==> config.mk <==
export PLATFORM = ihp-sg13g2
export DESIGN_NAME = d_stall_ctrl_flat
export DESIGN_NICKNAME = d
export VERILOG_FILES = /design/src/rtl/d_stall_ctrl_pkg.sv /design/src/rtl/d_stall_ctrl_if.sv /design/src/rtl/d_stall_ctrl_mdu_busy_cnt.sv /design/src/rtl/d_stall_ctrl.sv /design/src/flat_wrapper.sv
export SDC_FILE = /design/constraint.sdc
export NUM_CORES = 1
export LEC_CHECK = 0
export BUFFER_PORTS_ARGS = -buffer_cell sg13g2_buf_2
export CORE_UTILIZATION = 53
export DETAILED_ROUTE_END_ITERATION = 8
export GPL_TIMING_DRIVEN = 0
export MAX_ROUTING_LAYER = Metal4
export PLACE_DENSITY = 0.81
export SKIP_CTS_REPAIR_TIMING = 1
export SLEW_MARGIN = 20
export SYNTH_ARGS = -nofsm -noshare
export SYNTH_HDL_FRONTEND = slang
export SYNTH_SLANG_ARGS = --single-unit
==> constraint.sdc <==
create_clock -name clk -period 1.2 [get_ports clk]
set_input_delay 0.06 -clock clk [delete_from_list [all_inputs] [get_ports clk]]
set_output_delay 0.06 -clock clk [all_outputs]
set_load 0.02 [all_outputs]
==> src/rtl/d_stall_ctrl_pkg.sv <==
// Shared definitions for the decode-stage stall controller.
//  - TUSE/TNEW encodings (TUSE_NONE marks an operand the D instruction never reads)
//  - default MDU latencies and perf-counter width
//  - stall_src_t: per-cause breakdown of the stall, exported for debug/observation
//  - mdu_cnt_bits(): width of the MDU busy counter (at least 4 bits)
package d_stall_ctrl_pkg;

  localparam logic [1:0] TUSE_NOW  = 2'd0;
  localparam logic [1:0] TUSE_ONE  = 2'd1;
  localparam logic [1:0] TUSE_TWO  = 2'd2;
  localparam logic [1:0] TUSE_NONE = 2'd3;

  localparam logic [1:0] TNEW_NOW  = 2'd0;
  localparam logic [1:0] TNEW_ONE  = 2'd1;
  localparam logic [1:0] TNEW_TWO  = 2'd2;

  localparam int MULT_CYC_DEF = 5;
  localparam int DIV_CYC_DEF  = 10;
  localparam int CNT_W_DEF    = 32;

  typedef struct packed {
    logic haz_rs;
    logic haz_rt;
    logic stall_md;
  } stall_src_t;

  // Counter must hold the larger latency; never narrower than 4 bits.
  function automatic int mdu_cnt_bits(input int mult_cyc, input int div_cyc);
    int m;
    int w;
    m = (mult_cyc > div_cyc) ? mult_cyc : div_cyc;
    w = $clog2(m + 1);
    return (w < 4) ? 4 : w;
  endfunction

endpackage

==> src/rtl/d_stall_ctrl_if.sv <==
// Bundle of pipeline-side signals seen by the stall controller.
// All signals are level-qualified per cycle; there is no valid/ready handshake:
// the D/E/M fields describe whatever instructions occupy those stages this cycle,
// and stall is a same-cycle combinational answer to them.
//  master : pipeline side (drives D/E/M fields, receives stall info)
//  slave  : stall controller
//  stall_src is a debug view of which condition(s) raised stall.
interface d_stall_ctrl_if #(parameter int CNT_W = 32);
  import d_stall_ctrl_pkg::*;

  logic [4:0]       rs_D;
  logic [4:0]       rt_D;
  logic [1:0]       tuse_rs;
  logic [1:0]       tuse_rt;
  logic             md_D;
  logic [4:0]       wa_E;
  logic [1:0]       tnew_E;
  logic [4:0]       wa_M;
  logic [1:0]       tnew_M;
  logic             start_E;
  logic             is_div_E;
  logic             exc_req;
  logic             stall;
  logic             mdu_busy;
  logic [CNT_W-1:0] stall_cnt;
  stall_src_t       stall_src;

  modport master (
    output rs_D, rt_D, tuse_rs, tuse_rt, md_D, wa_E, tnew_E, wa_M, tnew_M,
           start_E, is_div_E, exc_req,
    input  stall, mdu_busy, stall_cnt, stall_src
  );

  modport slave (
    input  rs_D, rt_D, tuse_rs, tuse_rt, md_D, wa_E, tnew_E, wa_M, tnew_M,
           start_E, is_div_E, exc_req,
    output stall, mdu_busy, stall_cnt, stall_src
  );

endinterface

==> src/rtl/d_stall_ctrl_mdu_busy_cnt.sv <==
// MDU busy counter.
//  clk, reset : clock, async active-high reset (counter -> 0)
//  load       : a committed mult/div leaves E at this edge
//  is_div     : selects DIV_CYC (1) or MULT_CYC (0) on load
//  busy       : counter != 0
// A load always wins over the running countdown; otherwise the counter
// decrements to zero and holds there.
module mdu_busy_cnt
  import d_stall_ctrl_pkg::*;
#(
  parameter int MULT_CYC = MULT_CYC_DEF,
  parameter int DIV_CYC  = DIV_CYC_DEF
) (
  input  logic clk,
  input  logic reset,
  input  logic load,
  input  logic is_div,
  output logic busy
);

  localparam int W = mdu_cnt_bits(MULT_CYC, DIV_CYC);

  logic [W-1:0] count_q;
  logic [W-1:0] count_d;

  always_comb begin
    count_d = count_q;
    if (load) begin
      count_d = is_div ? W'(DIV_CYC) : W'(MULT_CYC);
    end else if (count_q != '0) begin
      count_d = count_q - W'(1);
    end
  end

  always_ff @(posedge clk or posedge reset) begin
    if (reset) begin
      count_q <= '0;
    end else begin
      count_q <= count_d;
    end
  end

  assign busy = (count_q != '0);

endmodule

==> src/rtl/d_stall_ctrl.sv <==
// Decode-stage stall controller for the 5-stage MIPS core.
//  clk, reset : clock, async active-high reset
//  bus        : d_stall_ctrl_if slave modport
//    in : rs_D/rt_D + tuse_rs/tuse_rt, md_D, wa_E/tnew_E, wa_M/tnew_M,
//         start_E, is_div_E, exc_req
//    out: stall (freeze PC/IF-ID, bubble ID/EX), mdu_busy, stall_cnt, stall_src
// A RAW hazard exists when an operand is needed sooner (tuse) than an E/M
// writer can forward it (tnew). MDU-touching instructions wait while the MDU
// is busy or one is just starting in E.
module d_stall_ctrl
  import d_stall_ctrl_pkg::*;
#(
  parameter int MULT_CYC = MULT_CYC_DEF,
  parameter int DIV_CYC  = DIV_CYC_DEF,
  parameter int CNT_W    = CNT_W_DEF
) (
  input  logic           clk,
  input  logic           reset,
  d_stall_ctrl_if.slave  bus
);

  stall_src_t       src;
  logic             stall;
  logic             mdu_busy;
  logic             mdu_load;
  logic [CNT_W-1:0] stall_cnt_q;
  logic [CNT_W-1:0] stall_cnt_d;

  // A flushed (exception) mult/div never started, so it must not load.
  assign mdu_load = bus.start_E & ~bus.exc_req;

  mdu_busy_cnt #(
    .MULT_CYC (MULT_CYC),
    .DIV_CYC  (DIV_CYC)
  ) u_mdu_busy_cnt (
    .clk    (clk),
    .reset  (reset),
    .load   (mdu_load),
    .is_div (bus.is_div_E),
    .busy   (mdu_busy)
  );

  // $zero is never a real dependency; TUSE_NONE means the operand is unused.
  always_comb begin
    src = '0;
    src.haz_rs = (bus.rs_D != 5'd0) && (bus.tuse_rs != TUSE_NONE) &&
                 (((bus.rs_D == bus.wa_E) && (bus.tuse_rs < bus.tnew_E)) ||
                  ((bus.rs_D == bus.wa_M) && (bus.tuse_rs < bus.tnew_M)));
    src.haz_rt = (bus.rt_D != 5'd0) && (bus.tuse_rt != TUSE_NONE) &&
                 (((bus.rt_D == bus.wa_E) && (bus.tuse_rt < bus.tnew_E)) ||
                  ((bus.rt_D == bus.wa_M) && (bus.tuse_rt < bus.tnew_M)));
    src.stall_md = bus.md_D && (mdu_busy || bus.start_E);
  end

  assign stall = src.haz_rs | src.haz_rt | src.stall_md;

  always_comb begin
    stall_cnt_d = stall_cnt_q;
    if (stall) begin
      stall_cnt_d = stall_cnt_q + CNT_W'(1);
    end
  end

  always_ff @(posedge clk or posedge reset) begin
    if (reset) begin
      stall_cnt_q <= '0;
    end else begin
      stall_cnt_q <= stall_cnt_d;
    end
  end

  assign bus.stall     = stall;
  assign bus.mdu_busy  = mdu_busy;
  assign bus.stall_cnt = stall_cnt_q;
  assign bus.stall_src = src;

endmodule

==> src/flat_wrapper.sv <==
// flat-port wrapper written by rule: the top's interface ports become plain ports
module d_stall_ctrl_flat import d_stall_ctrl_pkg::*;
#(
  parameter int MULT_CYC = MULT_CYC_DEF,
  parameter int DIV_CYC  = DIV_CYC_DEF,
  parameter int CNT_W    = CNT_W_DEF
)
  (clk, reset, bus_rs_D, bus_rt_D, bus_tuse_rs, bus_tuse_rt, bus_md_D, bus_wa_E, bus_tnew_E, bus_wa_M, bus_tnew_M, bus_start_E, bus_is_div_E, bus_exc_req, bus_stall, bus_mdu_busy, bus_stall_cnt, bus_stall_src);
  d_stall_ctrl_if #(.CNT_W(CNT_W)) bus_i ();
  input  logic clk;
  input  logic reset;
  input wire logic [$bits(bus_i.rs_D)-1:0] bus_rs_D;
  input wire logic [$bits(bus_i.rt_D)-1:0] bus_rt_D;
  input wire logic [$bits(bus_i.tuse_rs)-1:0] bus_tuse_rs;
  input wire logic [$bits(bus_i.tuse_rt)-1:0] bus_tuse_rt;
  input wire logic [$bits(bus_i.md_D)-1:0] bus_md_D;
  input wire logic [$bits(bus_i.wa_E)-1:0] bus_wa_E;
  input wire logic [$bits(bus_i.tnew_E)-1:0] bus_tnew_E;
  input wire logic [$bits(bus_i.wa_M)-1:0] bus_wa_M;
  input wire logic [$bits(bus_i.tnew_M)-1:0] bus_tnew_M;
  input wire logic [$bits(bus_i.start_E)-1:0] bus_start_E;
  input wire logic [$bits(bus_i.is_div_E)-1:0] bus_is_div_E;
  input wire logic [$bits(bus_i.exc_req)-1:0] bus_exc_req;
  output wire logic [$bits(bus_i.stall)-1:0] bus_stall;
  output wire logic [$bits(bus_i.mdu_busy)-1:0] bus_mdu_busy;
  output wire logic [$bits(bus_i.stall_cnt)-1:0] bus_stall_cnt;
  output wire logic [$bits(bus_i.stall_src)-1:0] bus_stall_src;
  assign bus_i.rs_D = bus_rs_D;
  assign bus_i.rt_D = bus_rt_D;
  assign bus_i.tuse_rs = bus_tuse_rs;
  assign bus_i.tuse_rt = bus_tuse_rt;
  assign bus_i.md_D = bus_md_D;
  assign bus_i.wa_E = bus_wa_E;
  assign bus_i.tnew_E = bus_tnew_E;
  assign bus_i.wa_M = bus_wa_M;
  assign bus_i.tnew_M = bus_tnew_M;
  assign bus_i.start_E = bus_start_E;
  assign bus_i.is_div_E = bus_is_div_E;
  assign bus_i.exc_req = bus_exc_req;
  assign bus_stall = bus_i.stall;
  assign bus_mdu_busy = bus_i.mdu_busy;
  assign bus_stall_cnt = bus_i.stall_cnt;
  assign bus_stall_src = bus_i.stall_src;
  d_stall_ctrl #(.MULT_CYC(MULT_CYC), .DIV_CYC(DIV_CYC), .CNT_W(CNT_W)) u_core (.clk(clk), .reset(reset), .bus(bus_i));
endmodule
### Word-level counts from Yosys, hierarchy flattened

Index checks and enable logic that the tools add are counted.
Widths: inputs -> output; s select.

* logic and storage cells: 37
* input port bits: 34
* output and inout bits: 37
* register bits after elaboration: 36

* add/sub/neg operators: 2
* muxes and demuxes: 3
* reductions and logical operators: 16
* bitwise logic cells: 4
* order comparisons: 4
* eq/ne operators: 6

Operator list (number)
* $add 32x1->32 const B: 1
* $eq 5x5->1: 4
* $mux 4: 3
* $reduce_bool 5->1: 2
* $logic_and 1x1->1: 9
* $lt 2x2->1: 4
* $ne 2x2->1 const B: 2
* $reduce_bool 4->1: 1
* $sub 4x1->4 const B: 1
* $logic_or 1x1->1: 3
* $or 1x1->1: 2
* $reduce_bool 2->1: 1
* $and 1x1->1: 1
* $not 1->1: 1

### Depth between registers and ports, before layout

Gate-level depths: netlist (run 1).

* depth after elaboration: 6
* depth in mapped cells: 8
* depth with buffers taken out: 6

### Hierarchy

A second synthesis (run 1) with hierarchy kept.

* cell total of the unflattened synthesis: 213
* area total of the unflattened synthesis: 3650.5 µm²

Modules (own cells, without submodules)
* d_stall_ctrl: times used 1, cells an instance 191, seq. area each 1567.6 µm², area an instance 3282.2 µm²
* mdu_busy_cnt: times used 1, cells an instance 22, seq. area each 196.0 µm², area an instance 368.3 µm²

### Worst setup path before layout (run 1)

OpenSTA, ideal clock, no wires.

* path kind: reg-to-reg
* start point: reg u_core.stall_cnt_q[0] (netlist: u_core.bus.stall_cnt[0])
* end point: reg u_core.stall_cnt_q[13] (netlist: u_core.bus.stall_cnt[13])
* clock period less this slack: 1.172 ns
* data required time: 1.075 ns
* setup time: 0.125 ns
* path buffers: 0
* cell stages (with the launch flop): 7
* data arrival time: 1.047 ns
* path slack: 0.028 ns
* cell sequence: dfrbpq_1 -> and4_1 -> and3_2 -> and2_1 -> and4_1 -> o21ai_1 -> xnor2_1

* longest elaborated chain between the ends: 1

Ends and longest elaborated chain
* start, declared: line d_stall_ctrl.sv:26 `logic [CNT_W-1:0] stall_cnt_q;`
* start signal, assigned: line d_stall_ctrl.sv:68 `stall_cnt_q <= stall_cnt_d;`
* $add 32x1->32: line d_stall_ctrl.sv:60 `stall_cnt_d = stall_cnt_q + CNT_W'(1);`

No other way between the ends.
A chain may end at the register's enable or synchronous reset.

### Final worst setup path (run 1)

* start point: reg u_core.u_mdu_busy_cnt.count_q[1]
* end point: reg u_core.stall_cnt_q[18] (netlist: u_core.bus.stall_cnt[18])

* longest elaborated chain between the ends: 4

Ends and longest elaborated chain
* start, declared: line d_stall_ctrl_mdu_busy_cnt.sv:23 `logic [W-1:0] count_q;`
* start signal, assigned: line d_stall_ctrl_mdu_busy_cnt.sv:39 `count_q <= count_d;`
* $reduce_bool 4->1: line d_stall_ctrl_mdu_busy_cnt.sv:43 `assign busy = (count_q != '0);`
* $logic_or 1x1->1: line d_stall_ctrl.sv:52 `src.stall_md = bus.md_D && (mdu_busy || bus.start_E);`
* $logic_and 1x1->1: line d_stall_ctrl.sv:52
* $or 1x1->1: line d_stall_ctrl.sv:55 `assign stall = src.haz_rs | src.haz_rt | src.stall_md;`

No other way between the ends.

==> results of run 1 <==
[placed cells by master, fill, tap and decap left out, drive strengths merged]
cell type,n
nand3,5
and2,10
a221oi,2
nor4,5
nor3,12
inv,21
and4,4
xor2,13
or4,1
nand4,2
dfrbpq,36
o21ai,38
buf,118
nand2b,7
xnor2,37
or2,4
nor2,10
nand2,10
mux2,1
nor2b,6
and3,4
a22oi,3
a21oi,2
[cells in the mapped netlist]
library cell | count | share of area [%]
or2_2 | 2 | 0.54
inv_1 | 17 | 2.3
buf_4 | 2 | 0.73
a221oi_1 | 2 | 0.73
nor4_2 | 2 | 1.1
nand2b_2 | 2 | 0.73
nor4_1 | 3 | 0.82
buf_8 | 6 | 3.5
or2_1 | 2 | 0.45
nand2_1 | 10 | 1.8
and4_1 | 4 | 1.5
xor2_1 | 13 | 4.7
a21oi_1 | 2 | 0.45
o21ai_1 | 38 | 8.6
buf_2 | 1 | 0.23
mux2_1 | 1 | 0.45
and3_1 | 3 | 0.95
a22oi_1 | 3 | 0.81
or4_1 | 1 | 0.36
and3_2 | 1 | 0.32
xnor2_1 | 37 | 13
nor3_2 | 2 | 0.82
nor3_1 | 10 | 2.3
dfrbpq_1 | 36 | 44
nand3_1 | 5 | 1.1
nand2b_1 | 5 | 1.1
nor2_1 | 10 | 1.8
and2_1 | 10 | 2.3
nand4_1 | 2 | 0.54
nor2b_1 | 6 | 1.4
[how the worst min path moves through the flow]
stage               depth (start not counted)  slack, ps          from                                to
global placement                            3        250  bus_is_div_E  u_core.u_mdu_busy_cnt.count_q[1]
floorplan                                   2        170  bus_is_div_E  u_core.u_mdu_busy_cnt.count_q[1]
detailed placement                          3        250  bus_is_div_E  u_core.u_mdu_busy_cnt.count_q[1]
finish                                      3         30  bus_is_div_E  u_core.u_mdu_busy_cnt.count_q[1]
CTS                                         3         20  bus_is_div_E  u_core.u_mdu_busy_cnt.count_q[1]
global route                                3          5  bus_is_div_E  u_core.u_mdu_busy_cnt.count_q[1]
[final cells by class]
type / count / share of cell area, %
Multi-Input combinational cell: 176 / 37.69
Clock buffer: 9 / 2.494
Sequential cell: 36 / 34.01
Buffer: 9 / 3.706
Clock inverter: 4 / 0.4157
Inverter: 17 / 1.767
Timing Repair Buffer: 100 / 19.92
[state kept, by name, summed over array words and instances (netlist names)]
signal                         cells
u_core.bus.stall_cnt              32
u_core.u_mdu_busy_cnt.count_q      4
[metrics by stage]
| stage | hold slack [ps] | power [mW] |
|---|---|---|
| 3_3_place_gp | 254.3 | 2.549 |
| 2_1_floorplan | 174.1 | 2.337 |
| 4_1_cts | 17.75 | 3.136 |
| 6_report | 25.96 | 3.284 |
| 5_1_grt | 4.911 | 3.418 |
| 3_5_place_dp | 253.7 | 2.581 |
[worst max-delay path, cell delays in order (launching register included)]
cell,delay (ps)
dfrbpq_2,190
nor3_2,150
nand2b_2,90
o21ai_1,140
o21ai_1,70
buf_4,110
buf_8,90
buf_8,70
o21ai_1,120
xnor2_1,120
[routing by layer]
layer | part of all wire, % | track usage, % | vias to the layer above
Metal1 | - | - | 1048
Metal5 | 0 | - | -
Metal4 | 3.1 | 0 | 0
Metal3 | 43 | 11.58 | 40
Metal2 | 54 | 19.49 | 873
[cells by family (layout without fill, tap and decap cells)]
logic type | count (synthesis) | in the layout | synth area share [%]
compound gates | 45 | 45 | 10.61
xor+xnor | 50 | 50 | 18.15
mux | 1 | 1 | 0.4537
simple gates | 80 | 80 | 19.87
flops | 36 | 36 | 44.10
buf+inv | 26 | 139 | 6.806
[power by group]
part | internal [mW] | switching, mW
clock network | 0.284 | 0.273
logic | 0.404 | 0.356
registers | 1.87 | 0.0938
==> flow_metrics.tcl, run 1 <==
set metrics [dict create \
    status "finished with violations" \
    violations "setup timing" \
    gr-usage-all-layers_pct 10.46 \
    rr_endpoint "u_core.bus.stall_cnt[18]" \
    ir_worst_vdd_mv 4.221 \
    cts_buffer_depth 2 \
    r2r_start "u_core.u_mdu_busy_cnt.count_q[1]" \
    post-dp-hpwl_um 6355 \
    synth_fp_nets 272 \
    cts_buffers 9 \
    dp.cells 319 \
    multi_input_area_sq_um 1974 \
    rrSetupSlack_ps -80 \
    cp-startpoint "u_core.u_mdu_busy_cnt.count_q[1]" \
    final_max_slew_viol_count 0 \
    p_leak_nw 162.3 \
    power.density_nw_per_um2 626.9 \
    drv_cap 0 \
    grt_max_degree 9 \
    drt_iter0_drc 151 \
    max_freq_mhz 782.8 \
    drt_wl_total_um 8332 \
    fin_skew_ps 3.754 \
    worst-path-max-fanout 5 \
    drt-wirelength-per-cell_um 23.74 \
    area.sequential_sq_um 1782 \
    design_area_sq_um 5238 \
    postSynthCellCount 238 \
    critical_path_class "reg -> reg" \
    finalCriticalPeriod_ps 1277 \
    grt_pass1_wl_um 12260 \
    first_pass_iters 4 \
    slew_headroom_pct 91.00 \
    postRouteAntennaNets 0 \
    ys_ff_latch 36 \
    crit_path_start_kind "register" \
    netlist_area_sq_um 3999 \
    fin_nets 383 \
    worst_pin_slew_ps 225.6 \
    place_congestion 0.7270 \
    cts-htree-levels 3 \
    fp.coreArea_sq_um 7185 \
    worstRegToRegCells 9 \
    ys_types 30 \
    rsz0062_at_grt "yes" \
    grt_overflow 0 \
    clock_latency_ps 220 \
    fp-row-count 22 \
    ios 71 \
    n_tap_cell 0 \
    drc_errors 0 \
    die_x_um 121.9 \
    die_area_sq_um 14850 \
    critPathArrivalTime_ps 1370 \
    wl_metal3_um 3579 \
    utilization_pct 72.90 \
    diodes 0 \
    nFillCells 322 \
    portBuffers 70 \
    setup_slack_ps -77.41 \
    drv_fanout 0 \
    worstPathRequired_ps 1290 \
    drive_above_1_share_pct 33.05 \
    vias 1961 \
    placed_area_sq_um 4714 \
    avgSynthCellArea_sq_um 16.80 \
    fin_cells 351 \
    cts_tree "built" \
    ys_warn_count 1 \
    pre_cts_ws_ps -217.0 \
    dr_wl_metal4_um 262 \
    viasPerCell 5.587 \
    setup_viol 30 \
    root_buffer "buf_4" \
    final-hold-violation-count 0 \
    dieHeight_um 121.9 \
    crit_end "u_core.bus.stall_cnt[18]" \
    setup-tns-final_ps -1467 \
    wl_metal2_um 4489 \
    antenna_found_initial 0 \
    cts.sinks 36 \
    fin_crit_sh_pct 106.5 \
    areaGrowthSynthToFinish_pct 30.99 \
    ys_seq_area_share_pct 44.10 \
    clkSlewWorstSetupHoldPaths_ps 40 \
    cp-end-kind "register" \
    worstHoldPathType "in -> reg" \
    start_util_pct 55.66 \
    grt_pass1_vias 2005 \
]
Note: power is estimated with default switching activity, not from simulation.
==> inputs of run 2 (changes only) <==
--- a/config.mk
+++ b/config.mk
@@ -12,6 +12,7 @@
 export MAX_ROUTING_LAYER = Metal4
 export PLACE_DENSITY = 0.81
 export SKIP_CTS_REPAIR_TIMING = 1
+export SKIP_LAST_GASP = 1
 export SLEW_MARGIN = 20
 export SYNTH_ARGS = -nofsm -noshare
 export SYNTH_HDL_FRONTEND = slang
==> flow_metrics.tcl, run 2 (synthesis gave the netlist of run 1 again) <==
set metrics [dict create \
    status "finished with violations" \
    violations "setup timing" \
    final_common_cell "buf_2" \
    gr-usage-all-layers_pct 10.46 \
    setup_viol 30 \
    diodes 0 \
    finalCriticalPeriod_ps 1297 \
    grt_pass1_wl_um 12260 \
    rsz0062_at_grt "yes" \
    critPathArrivalTime_ps 1400 \
    cts_buffers 9 \
    fp.coreArea_sq_um 7185 \
    antenna_found_initial 0 \
    r2r_start "u_core.u_mdu_busy_cnt.count_q[1]" \
    post-dp-hpwl_um 6355 \
    setup-tns-final_ps -1639 \
    viasPerCell 5.650 \
    drv_cap 0 \
    die_x_um 121.9 \
    drive_above_1_share_pct 32.76 \
    clock_latency_ps 220 \
    max_freq_mhz 770.9 \
    cts.sinks 36 \
    first_pass_iters 5 \
    n_tap_cell 0 \
    final-hold-violation-count 0 \
    drv_fanout 0 \
    setup_slack_ps -97.26 \
    p_leak_nw 164.2 \
    worst-path-max-fanout 8 \
    cp-startpoint "u_core.u_mdu_busy_cnt.count_q[1]" \
    final_max_slew_viol_count 0 \
    ios 71 \
    power.density_nw_per_um2 627.9 \
    largest_reg_flops 32 \
    slew_headroom_pct 90.92 \
    fp-row-count 22 \
    drt_iter0_drc 148 \
    worstHoldPathType "in -> reg" \
    portBuffers 70 \
    drt_wl_total_um 8419 \
    utilization_pct 72.88 \
    cts-htree-levels 3 \
    clkSlewWorstSetupHoldPaths_ps 40 \
    grt_pass1_vias 2005 \
    hold-worst-slack_ps 25.29 \
    grt_overflow 0 \
    fin_skew_ps 3.301 \
    place_congestion 0.7270 \
    start_util_pct 55.66 \
    areaGrowthSynthToFinish_pct 30.94 \
    die_area_sq_um 14850 \
    final_cell_mix "buf_2, o21ai_1, xnor2_1" \
    critical_path_class "reg -> reg" \
    power_mw 3.288 \
    cts_tree "built" \
    ir_worst_vdd_mv 4.710 \
    drt-wirelength-per-cell_um 23.99 \
    fin_crit_sh_pct 108.1 \
    postRouteAntennaNets 0 \
    cp-end-kind "register" \
    dieHeight_um 121.9 \
    worstPathRequired_ps 1300 \
    worst_pin_slew_ps 227.6 \
    hp-start "bus_is_div_E" \
    fin_nets 383 \
    vias 1983 \
    crit_path_start_kind "register" \
    grt_max_degree 9 \
    root_buffer "buf_4" \
    cts_buffer_depth 2 \
    drc_errors 0 \
]
[run 2: layout make-up]
cell class,count,area (sq um)
plain buffers,9,194.1
clock buffers,9,130.6
clock inverters,4,21.77
fillers,315,1949
inverters,17,92.53
multi-input cells,176,1974
flip-flops and latches,36,1780
repair buffers,100,1043
[run 2: path summary, 6_finish.rpt]
check	to	slack (ps)	cells after the start
max	u_core.bus.stall_cnt[9]	-100	9
min	u_core.u_mdu_busy_cnt.count_q[1]	30	3
max reg2reg	u_core.bus.stall_cnt[9]	-100	9
min reg2reg	u_core.bus.stall_cnt[23]	280	1
max in group asynchronous	u_core.bus.stall_cnt[16]	550	4
min in group asynchronous	u_core.bus.stall_cnt[18]	100	2
[run 2: power by group]
| part | total (mW) | internal [mW] | switching [mW] |
|---|---|---|---|
| registers | 1.97 | 1.87 | 0.0989 |
| clock network | 0.559 | 0.284 | 0.274 |
| logic | 0.761 | 0.404 | 0.357 |
[run 2: through the flow]
stage / cells / worst slack [ps] / area (sq um)
6_report: 351 / -97.26 / 5236
5_1_grt: 351 / -166.7 / 5236
4_1_cts: 332 / -242.0 / 4866
3_5_place_dp: 319 / -217.0 / 4714
3_3_place_gp: 308 / -27.24 / 4634
2_1_floorplan: 238 / 28.40 / 3999
[run 2: per-layer routing]
metal | up-vias | routed length, um | share of wire (%) | track usage [%]
Metal2 | 888 | 4585 | 54 | 19.49
Metal1 | 1051 | - | - | -
Metal4 | 0 | 285 | 3.4 | 0
Metal5 | - | 0 | 0 | -
Metal3 | 44 | 3548 | 42 | 11.58
[run 2: critical path: stages (launching register included)]
cell and delay (ps):
dfrbpq_2 190, nor3_2 150, nand2b_2 90, o21ai_1 140, o21ai_1 70, buf_4 110
buf_8 90, buf_16 70, o21ai_1 140, xnor2_1 120
==> inputs of run 3 (changes only) <==
--- a/config.mk
+++ b/config.mk
@@ -11,7 +11,6 @@
 export GPL_TIMING_DRIVEN = 0
 export MAX_ROUTING_LAYER = Metal4
 export PLACE_DENSITY = 0.81
-export SKIP_CTS_REPAIR_TIMING = 1
 export SKIP_LAST_GASP = 1
 export SLEW_MARGIN = 20
 export SYNTH_ARGS = -nofsm -noshare
==> flow_metrics.tcl, run 3 (synthesis gave the netlist of run 1 again) <==
set metrics [dict create \
    cpMaxStageDelayCell "dfrbpq_2" \
    drt_wl_total_um 8729 \
    violations "setup timing" \
    gr-max-usage-layer "Metal2" \
    critPathArrivalTime_ps 1320 \
    start_util_pct 55.66 \
    cts_buffers 9 \
    grt_pass1_vias 2099 \
    cts_tree "built" \
    cts-htree-levels 3 \
    crit_cells 9 \
    setup_viol 12 \
    metal3_usage_pct 11.92 \
    clock_latency_ps 220 \
    grt_pass1_wl_um 13020 \
    drt-wirelength-per-cell_um 23.92 \
    largest_reg_flops 32 \
    status "finished with violations" \
    nFillCells 297 \
    path_cells "nor3_2, nand2b_2, o21ai_1, o21ai_1, buf_4, buf_8, buf_8, o21ai_1, xnor2_1" \
    ios 71 \
    gr-usage-all-layers_pct 11.06 \
    setup_slack_ps -29.09 \
    worstPathRequired_ps 1290 \
    root_buffer "buf_4" \
    power.density_nw_per_um2 619.4 \
    drive_above_1_share_pct 33.97 \
    utilization_pct 74.75 \
    cpMostUsedCell "o21ai_1" \
    max_freq_mhz 813.6 \
    cts.sinks 36 \
    fin_crit_sh_pct 102.4 \
    clkSlewWorstSetupHoldPaths_ps 40 \
    p_leak_nw 160.8 \
    metal4_usage_pct 0 \
    drc_errors 0 \
    wl_metal3_um 3606 \
    die_x_um 121.9 \
    ir_worst_vdd_mv 4.480 \
    drt_iter0_drc 154 \
    crit_path_start_kind "register" \
    final_common_cell "buf_2" \
    vias 2041 \
    final-hold-violation-count 0 \
    critical_path_class "reg -> reg" \
    critPathBufInv 3 \
    crit_end "u_core.bus.stall_cnt[18]" \
    diodes 0 \
    final_max_slew_viol_count 0 \
    viasPerCell 5.592 \
    hold-worst-slack_ps 47.64 \
    areaGrowthSynthToFinish_pct 34.30 \
    multi_input_area_sq_um 1994 \
    rrSetupSlack_ps -30 \
    power_mw 3.326 \
    n_tap_cell 0 \
    antenna_found_initial 0 \
    slew_headroom_pct 90.34 \
    worstHoldPathType "in -> reg" \
    place_congestion 0.7270 \
    dieHeight_um 121.9 \
    worst-path-max-fanout 5 \
    placed_area_sq_um 4714 \
    portBuffers 70 \
    rsz0062_at_grt "yes" \
    wl_metal2_um 4867 \
    grt_use_metal2_pct 21.00 \
    grt_overflow 0 \
    grt_max_degree 9 \
    fin_nets 397 \
    worstRegToRegCells 9 \
    design_area_sq_um 5371 \
    drv_fanout 0 \
    r2r_start "u_core.u_mdu_busy_cnt.count_q[0]" \
    crit_family "compound AO/OA/AOI/OAI gates" \
    cts_buffer_depth 2 \
    die_area_sq_um 14850 \
    cp-end-kind "register" \
    dr_wl_metal4_um 255 \
    worst_pin_slew_ps 242.2 \
    fp-row-count 22 \
    fp.coreArea_sq_um 7185 \
    first_pass_iters 4 \
    final_cell_mix "buf_2, o21ai_1, xnor2_1, buf_1, dfrbpq_1" \
    fin_skew_ps 4.614 \
    finalCriticalPeriod_ps 1229 \
    postRouteAntennaNets 0 \
    post-dp-hpwl_um 6355 \
    rr_endpoint "u_core.bus.stall_cnt[18]" \
    cp-startpoint "u_core.u_mdu_busy_cnt.count_q[0]" \
    area.sequential_sq_um 1789 \
    max_stage_delay_ps 190 \
    drv_cap 0 \
]
[run 3: how the worst min path moves through the flow]
stage                      start                                to  slack (ps)  depth (start not counted)
floorplan           bus_is_div_E  u_core.u_mdu_busy_cnt.count_q[1]         170                          2
global placement    bus_is_div_E  u_core.u_mdu_busy_cnt.count_q[1]         250                          3
detailed placement  bus_is_div_E  u_core.u_mdu_busy_cnt.count_q[1]         250                          3
CTS                 bus_is_div_E  u_core.u_mdu_busy_cnt.count_q[1]          20                          3
global route        bus_is_div_E  u_core.u_mdu_busy_cnt.count_q[3]          30                          2
finish              bus_is_div_E  u_core.u_mdu_busy_cnt.count_q[1]          50                          3
[run 3: through the flow]
step / instances / setup WS, ps / TNS, ps
6_report: 365 / -29.09 / -127.7
2_1_floorplan: 238 / 28.40 / 0
5_1_grt: 365 / -109.5 / -2288
3_5_place_dp: 319 / -217.0 / -5162
4_1_cts: 348 / -36.87 / -166.6
3_3_place_gp: 308 / -27.24 / -57.48
[run 3: worst reg2reg max path, delay by kind of cell, from the launching register on]
kind / cells / stage delay [ps]
and+or+nand+nor: 2 / 200
buffers and inverters: 3 / 270
AOI/OAI and AO/OA: 3 / 340
DFF: 1 / 190
xor gates and xnor gates: 1 / 120
[run 3: power breakdown]
| part | switching [mW] | total (mW) | internal (mW) |
|---|---|---|---|
| clock network | 0.272 | 0.556 | 0.284 |
| registers | 0.0743 | 1.95 | 1.87 |
| logic | 0.391 | 0.821 | 0.430 |
[run 3: routing by layer]
metal	share of wire, %	vias up
Metal2	56	916
Metal1	-	1082
Metal5	0	-
Metal3	41	43
Metal4	2.9	0
[run 3: timing repair]
action / 4_1_cts / 5_1_grt
hold buffers: 0 / 0
endpoints found under the setup margin: 33 / 33
cloned: 0 / 0
pin swaps: 12 / 19
setup buffers: 16 / 17
gates resized for setup: 20 / 22
[run 3: final cells by class]
type,instances,area share [%]
multi-input combinational,176,37.13
sequential,36,33.31
timing repair buffer,114,21.39
buffer,9,3.615
clock buffer,9,2.432
inverter,17,1.723
clock inverter,4,0.4054
